## src/rtl/sparse_compress.sv

```systemverilog
// Streaming bit-position encoder: turns dense bytes into one (bitIndx, byteIndx) code per set bit,
// lowest bit first, with zero bytes consuming an index but emitting nothing.
module sparse_compress #(
  parameter int IDX_W = 32
) (
  input  logic             clk,
  input  logic             rst_n,
  input  logic             work,
  input  logic [7:0]       in_byte,
  input  logic             in_valid,
  output logic             in_ready,
  output logic [2:0]       bitIndx,
  output logic [IDX_W-1:0] byteIndx,
  output logic             code_last,
  output logic             code_valid,
  input  logic             code_ready,
  output logic             done
);

  typedef enum logic [1:0] {S_IDLE, S_ACCEPT, S_EMIT, S_DONE} state_t;

  state_t           r_state;
  logic [7:0]       r_hold;
  logic [IDX_W-1:0] r_cnt;
  logic [IDX_W-1:0] r_byte_idx;

  logic w_last;
  logic w_in_xfer;
  logic w_code_xfer;
  logic w_in_nonzero;

  function automatic logic [2:0] lowest_set(input logic [7:0] v);
    lowest_set = 3'd0;
    for (int i = 7; i >= 0; i--) begin
      if (v[i]) lowest_set = 3'(i);
    end
  endfunction

  function automatic logic [7:0] clear_lowest(input logic [7:0] v);
    clear_lowest = v & (v - 8'd1);
  endfunction

  assign w_last       = (r_hold != 8'd0) && (clear_lowest(r_hold) == 8'd0);
  assign code_valid   = (r_state == S_EMIT);
  assign done         = (r_state == S_DONE);
  assign code_last    = code_valid && w_last;
  assign bitIndx      = lowest_set(r_hold);
  assign byteIndx     = r_byte_idx;
  assign w_code_xfer  = code_valid && code_ready;
  assign w_in_nonzero = (in_byte != 8'd0);

  // The final code of a byte opens the input in the same cycle, giving zero-bubble streaming.
  assign in_ready  = work && ((r_state == S_ACCEPT) ||
                              ((r_state == S_EMIT) && w_last && code_ready));
  assign w_in_xfer = in_valid && in_ready;

  always_ff @(posedge clk or negedge rst_n) begin
    if (!rst_n) begin
      r_state    <= S_IDLE;
      r_hold     <= 8'd0;
      r_cnt      <= '0;
      r_byte_idx <= '0;
    end else begin
      case (r_state)
        S_IDLE, S_DONE: begin
          if (work) begin
            r_cnt   <= '0;
            r_state <= S_ACCEPT;
          end
        end
        S_ACCEPT: begin
          if (w_in_xfer) begin
            r_cnt <= r_cnt + IDX_W'(1);
            if (w_in_nonzero) begin
              r_hold     <= in_byte;
              r_byte_idx <= r_cnt;
              r_state    <= S_EMIT;
            end
          end else if (!work) begin
            r_state <= S_DONE;
          end
        end
        S_EMIT: begin
          if (w_code_xfer) begin
            if (!w_last) begin
              r_hold <= clear_lowest(r_hold);
            end else if (w_in_xfer) begin
              r_cnt <= r_cnt + IDX_W'(1);
              if (w_in_nonzero) begin
                r_hold     <= in_byte;
                r_byte_idx <= r_cnt;
              end else begin
                r_hold  <= 8'd0;
                r_state <= S_ACCEPT;
              end
            end else begin
              r_hold  <= 8'd0;
              r_state <= work ? S_ACCEPT : S_DONE;
            end
          end
        end
        default: r_state <= S_IDLE;
      endcase
    end
  end

endmodule

```

## config.mk

```make
export PLATFORM = ihp-sg13g2
export DESIGN_NAME = sparse_compress
export DESIGN_NICKNAME = d
export VERILOG_FILES = /design/src/rtl/sparse_compress.sv
export SDC_FILE = /design/constraint.sdc
export NUM_CORES = 1
export LEC_CHECK = 0
export BUFFER_PORTS_ARGS = -buffer_cell sg13g2_buf_2
export CAP_MARGIN = 40
export CORE_MARGIN = 20
export CORE_UTILIZATION = 55
export DETAILED_ROUTE_END_ITERATION = 10
export GPL_ROUTABILITY_DRIVEN = 0
export PLACE_DENSITY = 0.85
export SLEW_MARGIN = 10
export SYNTH_ARGS = -nofsm -noshare
export SYNTH_HDL_FRONTEND = slang
export SYNTH_SLANG_ARGS = --single-unit
export TNS_END_PERCENT = 5
```

## constraint.sdc

```tcl
create_clock -name clk -period 1.5 [get_ports clk]
set_input_delay 0.075 -clock clk [delete_from_list [all_inputs] [get_ports clk]]
set_output_delay 0.075 -clock clk [all_outputs]
set_load 0.02 [all_outputs]
```

==> results of run 1 <==
[layout make-up]
type / count / area share
Multi-Input combinational cell: 314 / 0.370
Sequential cell: 74 / 0.406
Timing Repair Buffer: 138 / 0.167
Clock buffer: 17 / 0.0438
Clock inverter: 6 / 0.00365
Inverter: 16 / 0.00993
[through the flow]
step / instances / instance area, um^2 / hold WS, ns / setup WS, ns / util
2_1_floorplan: 443 / 7480 / 0.172 / 0.117 / -
3_3_place_gp: 519 / 8040 / 0.256 / 0.0323 / 0.610
3_5_place_dp: 519 / 8040 / 0.261 / -0.0535 / 0.610
4_1_cts: 559 / 8730 / 0.0489 / -0.0159 / 0.662
5_1_grt: 565 / 8950 / 0.0600 / -0.185 / 0.679
6_report: 565 / 8950 / 0.0740 / -0.0389 / 0.679
[placed cells by master (no fill, tap or decap), drive strengths merged]
cell type / n
buf: 145
a22oi: 2
o21ai: 51
mux2: 33
dlygate4sd3: 10
xor2: 1
nand3: 39
nor3: 6
nor4: 5
a21oi: 20
nand3b: 2
and2: 21
or3: 9
or2: 7
dfrbpq: 74
nor2b: 1
inv: 22
and3: 2
nand4: 23
a221oi: 6
nor2: 34
a21o: 6
or4: 8
nand2: 31
and4: 3
nand2b: 4
[path summary, 6_finish.rpt]
kind                            cells after the start                     start                        to
worst min register to register                      1  byteIndx[21]$_DFFE_PN0P_  byteIndx[21]$_DFFE_PN0P_
worst min-delay path                                4                  in_valid    r_state[1]$_DFFE_PN0P_
max in group asynchronous                           4                     rst_n  byteIndx[16]$_DFFE_PN0P_
worst max-delay path                                7     r_hold[1]$_DFFE_PN0P_                  in_ready
min in group asynchronous                           2                     rst_n   byteIndx[3]$_DFFE_PN0P_
worst max register to register                     10     r_hold[1]$_DFFE_PN0P_      r_cnt[7]$_DFFE_PN0P_
[sequential cells by signal, summed over array words and instances (netlist names)]
register,flops
r_state,2
r_cnt,32
byteIndx,32
r_hold,8
[cell families (layout without fill, tap and decap cells)]
kind of cell,count (synthesis),in the layout,share of synthesized area
and+or+nand+nor,195,195,0.247
DFF,74,74,0.485
xor gates and xnor gates,1,1,0.00194
muxes,33,33,0.0800
AOI/OAI and AO/OA,85,85,0.112
buffers and inverters,55,177,0.0752
[metal layers]
metal | routed length (um) | share of wire | track usage
Metal5 | 60 | 0.0039 | 0
Metal4 | 1140 | 0.075 | 0.000946
Metal3 | 5890 | 0.39 | 0.116
Metal2 | 8100 | 0.53 | 0.222
[critical path, stage by stage (launching register included)]
cell             delay, ns
sg13g2_dfrbpq_2       0.19
sg13g2_or4_1          0.25
sg13g2_nor2_2         0.08
sg13g2_nand3b_1       0.09
sg13g2_a221oi_1       0.19
sg13g2_buf_2          0.13
sg13g2_and2_2         0.12
sg13g2_buf_8          0.08
[power groups by stage]
| stage | sequential, mW | clock (mW) | combinational, mW |
|---|---|---|---|
| 6_report | 3.08 | 1.34 | 2.24 |
| 5_1_grt | 3.09 | 1.44 | 2.41 |
| 4_1_cts | 3.06 | 1.37 | 1.97 |
| 3_5_place_dp | 3.09 | 0 | 1.80 |
| 3_3_place_gp | 3.07 | 0 | 1.72 |
| 2_1_floorplan | 3.05 | 0 | 1.41 |
[repair_timing]
action                                  CTS  global route
hold buffers                             10             0
gates resized for setup                  10            25
setup buffers                             7             6
endpoints found under the setup margin   15            63
endpoints found under the hold margin    14             0
pin swaps                                 7            23
==> flow_summary_export.csv, run 1 <==
group,metric,value,unit
clock_network,cts_max_level,4,
floorplan,fp.dieH,157,um
timing,clock_skew,0.00736,ns
placed_design,dp.final_hpwl,10.9,mm
critical_path,worst_setup_path_start_kind,"flip-flop",
floorplan,num_io_pins,52,
synthesis,number_of_warnings_reported_in_the_yosys_synthesis_log,1,
synthesis,synth-seq-cells,74,
clock_network,insertion_delay,0.33,ns
timing,fmax,650,MHz
timing,min_period,1.54,ns
grt,vias_in_the_first_global_route,3508,
critical_path,required,1.42,ns
power,power.share.sequential,0.462,
routing,drt_first_pass_iters,5,
job,maxCapViolations,0,
timing,setup_total_negative_slack,-0.285,ns
power,power_report.internal_total,4.83,mW
power,sw_frac_of_total,0.275,
synthesis,most_area_hungry_cell_type_in_the_yosys_netlist,"sg13g2_dfrbpq_1",
layout,design.final.nets,574,
layout,n_fill_cell,607,
layout,syn_to_final_growth,19.6,%
clock_network,worst_setup_hold_path_clk_slew,0.04,ns
timing,postLayoutSetupSlackWorst,-0.0389,ns
status,violations_in_the_final_reports,"max-fanout violations, negative setup slack",
clock_network,cts_buffer_depth,2,
timing,finalCritPeriodShare,1.03,
synthesis,synth_top_flop_cell,"sg13g2_dfrbpq_1",
power,fin_total_pwr,6.66,mW
synthesis,synth.top_cell.area_share,0.485,
floorplan,floorplan.rows,30,
grt,antenna_found_initial,0,
clock_network,cts_buffers,17,
timing,timing_max_transition_violations_final,0,
power,comb_power_share,0.336,
synthesis,yosys.cell_types.count,34,
floorplan,chipWidth,157,um
timing,max_slew_margin,0.865,
grt,grt_overflow,0,
synthesis,synth_area_per_cell,16.9,um^2
timing,finalHoldViolCount,0,
synthesis,synth_most_common_cell,"sg13g2_dfrbpq_1",
synthesis,netlist_top_cells_area,"sg13g2_dfrbpq_1 48%, sg13g2_mux2_1 8.0%, sg13g2_o21ai_1 6.2%",
timing,drv_fanout,1,
power,p_leak,330,nW
status,outcome,"complete, but fails checks",
floorplan,core_area,13200,um^2
grt,grt_util_all_layers,0.0814,
clock_network,tritoncts,"built",
floorplan,number_of_tap_instances,0,
layout,drive_above_1_share,0.195,
critical_path,end_kind,"output port",
grt,wire_length_of_the_first_global_routing_pass,22.8,mm
critical_path,worst-r2r-setup-slack,-0.04,ns
routing,wl_per_cell,26.9,um
timing,timing.final.setup_violations,13,
routing,drc,0,
routing,postRouteWirelength,15.2,mm
routing,vias,3879,
power,power_per_cell_area,744,nW/um^2
layout,antenna_diodes,0,
power,fraction_of_power_consumed_by_the_clock_network,0.201,
synthesis,synthesis.area,7480,um^2
grt,grt_start_max_net_pins,17,
floorplan,initial_util,0.568,
synthesis,syn-instance-count,443,
routing,ant_nets,0,
routing,detailedRoute.firstIterationViolations,291,
routing,routed_via_density,6.87,
placed_design,io_buffers,51,
clock_network,clock-root-buffer,"sg13g2_buf_4",
timing,rsz0062_at_grt,"true",
clock_network,cts_sinks,74,
floorplan,fp.dieArea,24500,um^2
layout,regArea,3630,um^2
critical_path,worst_path_arrival_time,1.46,ns
critical_path,cp_max_fo,3,
power,vdd_drop_max,10.6,mV
critical_path,critPathKind,"reg -> out",
synthesis,part_of_the_yosys_area_used_for_sequential_elements,0.485,
min_path,hold_class,"in -> reg",
synthesis,synth_top_cells_by_count,"74 x sg13g2_dfrbpq_1, 51 x sg13g2_o21ai_1, 39 x sg13g2_nand3_1",
layout,area_of_the_multi_input_gates,3310,um^2
timing,max_slew.worst_pin.slew,0.338,ns
power,sw_pwr,1.83,mW
synthesis,syn_nets,456,
(Power assumes the default switching activity.)
==> run 2, diff against run 1 <==
==> constraint.sdc (replaced) <==
create_clock -name clk -period 1.55 [get_ports clk]
set_input_delay 0.0775 -clock clk [delete_from_list [all_inputs] [get_ports clk]]
set_output_delay 0.0775 -clock clk [all_outputs]
set_load 0.02 [all_outputs]
==> run 2 against run 1 <==
Compared with the run above: the flow still finishes with violations (max-fanout violations, negative setup slack); first-iteration DRC count decreased by 12%; global-route usage decreased by 0.091 points; total power decreased by 9.2%; clock power decreased by 4%; core utilization decreased by 2.8 points; largest cell class unchanged; critical endpoint unchanged; hold slack improved by 0.025 ns; clock skew decreased by 0.0018 ns; sequential cell count unchanged; final cell count decreased by 2.8%.
==> flow_summary_export.csv, run 2 (synthesis gave the netlist of run 1 again) <==
group,metric,value,unit
floorplan,floorplan.rows,30,
routing,vias,3621,
grt,wire_length_of_the_first_global_routing_pass,22.6,mm
timing,min_period,1.57,ns
power,p_leak,340,nW
routing,drt_first_pass_iters,4,
clock_network,cts_buffer_depth,2,
timing,worst_hold_slack,0.0988,ns
critical_path,worst_r2r_startpoint,"r_hold[3]$_DFFE_PN0P_",
timing,postLayoutSetupSlackWorst,-0.0180,ns
clock_network,clock-root-buffer,"sg13g2_buf_4",
routing,ant_nets,0,
routing,dr_wl_metal3,5.56,mm
status,outcome,"complete, but fails checks",
grt,grt_overflow,0,
timing,fmax,638,MHz
timing,clock_skew,0.00556,ns
floorplan,fp.dieArea,24500,um^2
power,vdd_drop_max,9.17,mV
power,sw_frac_of_total,0.277,
power,comb_power_share,0.294,
power,sw_pwr,1.67,mW
layout,antenna_diodes,0,
critical_path,cp_max_fo,6,
timing,drv_fanout,1,
critical_path,worst_setup_path_start_kind,"flip-flop",
layout,drive_above_1_share,0.175,
timing,finalHoldViolCount,0,
critical_path,worst_path_arrival_time,1.49,ns
routing,postRouteWirelength,13.8,mm
routing,detailroute.wirelength.metal4,676,um
power,power_report.internal_total,4.37,mW
critical_path,worst_setup_path_startpoint,"r_hold[0]$_DFFE_PN0P_",
routing,routed_via_density,6.60,
critical_path,critPathKind,"reg -> out",
critical_path,worst-r2r-setup-slack,-0.01,ns
critical_path,timing.reg2reg.worst_path_depth,10,
timing,timing_max_transition_violations_final,0,
status,violations_in_the_final_reports,"max-fanout violations, negative setup slack",
routing,detailedRoute.firstIterationViolations,255,
power,power.share.sequential,0.492,
min_path,hold_class,"in -> reg",
grt,grt_util_all_layers,0.0805,
clock_network,tritoncts,"built",
clock_network,worst_setup_hold_path_clk_slew,0.03,ns
min_path,min-delay-start,"in_valid",
floorplan,num_io_pins,52,
timing,max_slew.worst_pin.slew,0.357,ns
critical_path,end_kind,"output port",
layout,layout_commonest_cell,"sg13g2_dfrbpq_1",
critical_path,required,1.47,ns
placed_design,dp.final_hpwl,10.3,mm
layout,n_fill_cell,653,
floorplan,chipWidth,157,um
layout,utilization,0.652,
timing,rsz0062_at_grt,"true",
min_path,whs_path_depth,4,
grt,grt_start_max_net_pins,17,
grt,antenna_found_initial,0,
layout,design.final.nets,558,
routing,drc,0,
floorplan,initial_util,0.568,
power,power_per_cell_area,704,nW/um^2
routing,metal2Wirelength,7.59,mm
clock_network,cts_sinks,74,
grt,vias_in_the_first_global_route,3574,
critical_path,worstReg2RegEnd,"byteIndx[4]$_DFFE_PN0P_",
clock_network,insertion_delay,0.33,ns
floorplan,fp.dieH,157,um
floorplan,core_area,13200,um^2
timing,max_slew_margin,0.858,
routing,wl_per_cell,25.2,um
timing,finalCritPeriodShare,1.01,
floorplan,number_of_tap_instances,0,
timing,timing.final.setup_violations,2,
placed_design,io_buffers,51,
power,fraction_of_power_consumed_by_the_clock_network,0.214,
layout,most_frequent_cells_in_the_layout,"73 x sg13g2_dfrbpq_1, 61 x sg13g2_buf_2, 51 x sg13g2_o21ai_1",
clock_network,cts_buffers,17,
layout,syn_to_final_growth,14.8,%
min_path,hold-path-endpoint,"r_state[1]$_DFFE_PN0P_",
clock_network,cts_max_level,4,
job,maxCapViolations,0,
[run 2: cell type report]
| cell class | count | area, um^2 | area share |
|---|---|---|---|
| Sequential cell | 74 | 3630 | 0.422 |
| Multi-Input combinational cell | 314 | 3300 | 0.384 |
| Timing Repair Buffer | 122 | 1150 | 0.134 |
| Clock buffer | 17 | 392 | 0.0456 |
| Inverter | 16 | 88.9 | 0.0104 |
| Clock inverter | 6 | 32.7 | 0.00380 |
[run 2: timing repair]
| item | 4_1_cts | 5_1_grt |
|---|---|---|
| resized for setup | 8 | 10 |
| endpoints found under the hold margin | 8 | 0 |
| pin swaps | 4 | 9 |
| hold buffers | 8 | 0 |
| endpoints found under the setup margin | 5 | 61 |
| setup buffers | 5 | 1 |
[run 2: metal layers]
metal   GRT usage  share of wire
Metal5          0        0.00043
Metal4    0.00303          0.049
Metal3      0.115           0.40
Metal2      0.216           0.55
[run 2: power groups by stage]
stage / logic, mW / registers (mW) / clock network, mW
2_1_floorplan: 1.36 / 2.95 / 0
3_3_place_gp: 1.54 / 2.99 / 0
3_5_place_dp: 1.60 / 3.00 / 0
4_1_cts: 1.72 / 2.97 / 1.31
5_1_grt: 1.94 / 2.99 / 1.39
6_report: 1.78 / 2.98 / 1.29
[run 2: stage by stage]
stage               setup TNS, ns  cell area, um^2  worst slack, ns  power, mW  cells
global placement                0             7920           0.0870       4.53    513
detailed placement              0             7920           0.0279       4.60    513
finish                    -0.0262             8590          -0.0180       6.05    549
global route                -3.49             8590           -0.155       6.32    549
CTS                      -0.00302             8540         -0.00302       6.00    549
floorplan                       0             7480            0.167       4.31    443
[run 2: worst max path at each step]
stage | to | cells past startpoint | slack (ns)
after floorplan | byteIndx[10]$_DFFE_PN0P_ | 9 | 0.17
after global placement | r_cnt[27]$_DFFE_PN0P_ | 8 | 0.09
after detailed placement | r_cnt[29]$_DFFE_PN0P_ | 8 | 0.03
after CTS | in_ready | 7 | -0.003
after global routing | in_ready | 7 | -0.16
final | in_ready | 7 | -0.02
[run 2: worst max-delay path, cell delays in order, from the launching register on]
cell and delay (ns):
sg13g2_dfrbpq_2 0.20, sg13g2_or4_1 0.26, sg13g2_nor2_2 0.08, sg13g2_nand3b_1 0.09, sg13g2_a221oi_1 0.19, sg13g2_buf_2 0.13
sg13g2_and2_2 0.12, sg13g2_buf_8 0.08
==> run 3, diff against run 2 <==
--- a/config.mk
+++ b/config.mk
@@ -7,11 +7,10 @@
 export LEC_CHECK = 0
 export BUFFER_PORTS_ARGS = -buffer_cell sg13g2_buf_2
 export CAP_MARGIN = 40
-export CORE_MARGIN = 20
-export CORE_UTILIZATION = 55
+export CORE_UTILIZATION = 35
 export DETAILED_ROUTE_END_ITERATION = 10
 export GPL_ROUTABILITY_DRIVEN = 0
-export PLACE_DENSITY = 0.85
+export PLACE_DENSITY = 0.6
 export SLEW_MARGIN = 10
 export SYNTH_ARGS = -nofsm -noshare
 export SYNTH_HDL_FRONTEND = slang
==> run 3 against run 2 <==
Compared with the run above: the run ends with max-fanout violations unresolved; final cell count rose by 1.3%; sequential power barely moved; die area rose by 34%; largest cell class unchanged.
==> flow_summary_export.csv, run 3 (synthesis gave the netlist of run 1 again) <==
group,metric,value,unit
status,outcome,"complete, but fails checks",
status,violations_in_the_final_reports,"max-fanout violations",
placed_design,dp.final_hpwl,10.3,mm
routing,postRouteWirelength,13.5,mm
routing,detailroute.wirelength.metal4,352,um
clock_network,cts_buffers,17,
floorplan,chipWidth,181,um
timing,max_slew_margin,0.894,
placed_design,preCtsSetupSlack,-0.00486,ns
critical_path,worst_path_max_delay_cell,"sg13g2_or4_1",
timing,fmax,672,MHz
critical_path,required,1.47,ns
floorplan,fp.dieArea,32800,um^2
layout,n_fill_cell,1261,
power,fin_total_pwr,7.01,mW
layout,drive_above_1_share,0.182,
power,vdd_drop_max,14.9,mV
clock_network,tritoncts,"built",
floorplan,num_io_pins,52,
power,power.share.sequential,0.424,
routing,ant_nets,0,
routing,drc,0,
power,sw_pwr,1.78,mW
timing,setup_total_negative_slack,0,ns
layout,layout_commonest_cell,"sg13g2_dfrbpq_1",
clock_network,cts_max_level,4,
power,comb_power_share,0.263,
timing,timing_max_transition_violations_final,0,
grt,antenna_found_initial,0,
routing,detailedRoute.firstIterationViolations,180,
timing,finalHoldViolCount,0,
routing,vias,3506,
timing,max_slew.worst_pin.slew,0.265,ns
job,maxCapViolations,0,
floorplan,core_area,21000,um^2
clock_network,insertion_delay,0.29,ns
routing,drt_first_pass_iters,4,
power,power_per_cell_area,772,nW/um^2
clock_network,cts_sinks,74,
critical_path,worst_path_arrival_time,1.41,ns
placed_design,io_buffers,51,
critical_path,worst-r2r-setup-slack,0.09,ns
layout,antenna_diodes,0,
power,power_report.internal_total,5.23,mW
clock_network,cts_buffer_depth,2,
routing,dr_wl_metal3,5.64,mm
layout,syn_to_final_growth,21.4,%
floorplan,floorplan.rows,38,
clock_network,worst_setup_hold_path_clk_slew,0.03,ns
power,p_leak,804,nW
grt,grt_start_max_net_pins,17,
floorplan,number_of_tap_instances,0,
critical_path,path_buf_inv,2,
layout,design.final.nets,565,
timing,min_period,1.49,ns
critical_path,end_kind,"output port",
layout,most_frequent_cells_in_the_layout,"72 x sg13g2_dfrbpq_1, 57 x sg13g2_buf_2, 51 x sg13g2_o21ai_1",
power,sw_frac_of_total,0.254,
timing,clock_skew,0.00544,ns
floorplan,initial_util,0.357,
floorplan,fp.dieH,181,um
timing,finalCritPeriodShare,0.960,
grt,grt_util_all_layers,0.0574,
routing,routed_via_density,6.31,
critical_path,critPathKind,"reg -> out",
critical_path,path_cells,"or4_1, nor2_2, nand3b_1, a221oi_1, buf_2, and2_2, buf_8",
critical_path,worst_setup_path_start_kind,"flip-flop",
timing,drv_fanout,1,
timing,postLayoutSetupSlackWorst,0.0623,ns
power,fraction_of_power_consumed_by_the_clock_network,0.312,
critical_path,critical-path-top-delay-family,"simple AND/OR/NAND/NOR gates",
critical_path,cp_max_fo,3,
grt,wire_length_of_the_first_global_routing_pass,22.2,mm
timing,timing.final.setup_violations,0,
routing,metal2Wirelength,7.54,mm
grt,vias_in_the_first_global_route,3502,
grt,grt_overflow,0,
routing,wl_per_cell,24.4,um
min_path,hold_class,"in -> reg",
clock_network,clock-root-buffer,"sg13g2_buf_8",
critical_path,critical_path.max_stage_delay,0.24,ns
timing,rsz0062_at_grt,"true",
## run 3: changes by cell type in the layout (fill, tap and decap cells not counted), sizes merged
cell,previous run,this run
buf,131,136
dlygate4sd3,8,10
## run 3: path summary, 6_finish.rpt
check | startpoint | end | cells past startpoint
max | r_hold[0]$_DFFE_PN0P_ | in_ready | 7
min | in_valid | r_state[1]$_DFFE_PN0P_ | 4
max reg2reg | r_hold[0]$_DFFE_PN0P_ | r_cnt[1]$_DFFE_PN0P_ | 9
min reg2reg | byteIndx[22]$_DFFE_PN0P_ | byteIndx[22]$_DFFE_PN0P_ | 1
max in group asynchronous | rst_n | r_cnt[7]$_DFFE_PN0P_ | 4
min in group asynchronous | rst_n | r_cnt[3]$_DFFE_PN0P_ | 2
## run 3: power groups by stage
stage | registers (mW) | logic [mW] | clock network, mW
global placement | 2.98 | 1.63 | 0
CTS | 2.97 | 1.73 | 2.23
floorplan | 2.95 | 1.36 | 0
detailed placement | 2.99 | 1.66 | 0
global route | 2.99 | 2.04 | 2.30
finish | 2.97 | 1.85 | 2.19
## run 3: cell type report
| type | count | area [um^2] | share of cell area |
|---|---|---|---|
| clock inverters | 6 | 32.7 | 0.00360 |
| flip-flops and latches | 74 | 3630 | 0.400 |
| multi-input cells | 314 | 3300 | 0.363 |
| repair buffers | 129 | 1280 | 0.141 |
| clock buffers | 17 | 749 | 0.0825 |
| inverters | 16 | 88.9 | 0.00979 |
## run 3: timing repair
| action | 4_1_cts | 5_1_grt |
|---|---|---|
| setup buffers | 2 | 2 |
| pin swaps | 2 | 9 |
| hold buffers | 10 | 0 |
| resized for setup | 5 | 18 |
| hold endpoints to repair | 10 | 0 |
| endpoints found under the setup margin | 3 | 30 |
## run 3: metrics by stage
step / util / hold WS (ns) / area (um^2) / cells
4_1_cts: 0.428 / 0.111 / 8980 / 554
6_report: 0.433 / 0.131 / 9080 / 556
5_1_grt: 0.433 / 0.122 / 9080 / 556
3_3_place_gp: 0.382 / 0.265 / 8000 / 519
2_1_floorplan: - / 0.175 / 7480 / 443
3_5_place_dp: 0.382 / 0.267 / 8000 / 519
## run 3: worst min-delay path, delay by kind of cell
family | cells | cell delay [ns]
AND/OR/NAND/NOR | 1 | 0.04
buffers and inverters | 1 | 0.09
AO/OA/AOI/OAI | 2 | 0.16
## run 3: metal layers
| metal | up-vias | global-route usage | part of all wire |
|---|---|---|---|
| Metal1 | 1858 | - | - |
| Metal2 | 1568 | 0.149 | 0.56 |
| Metal3 | 80 | 0.0875 | 0.42 |
| Metal4 | 0 | 0 | 0.026 |
| Metal5 | - | 0 | 0 |
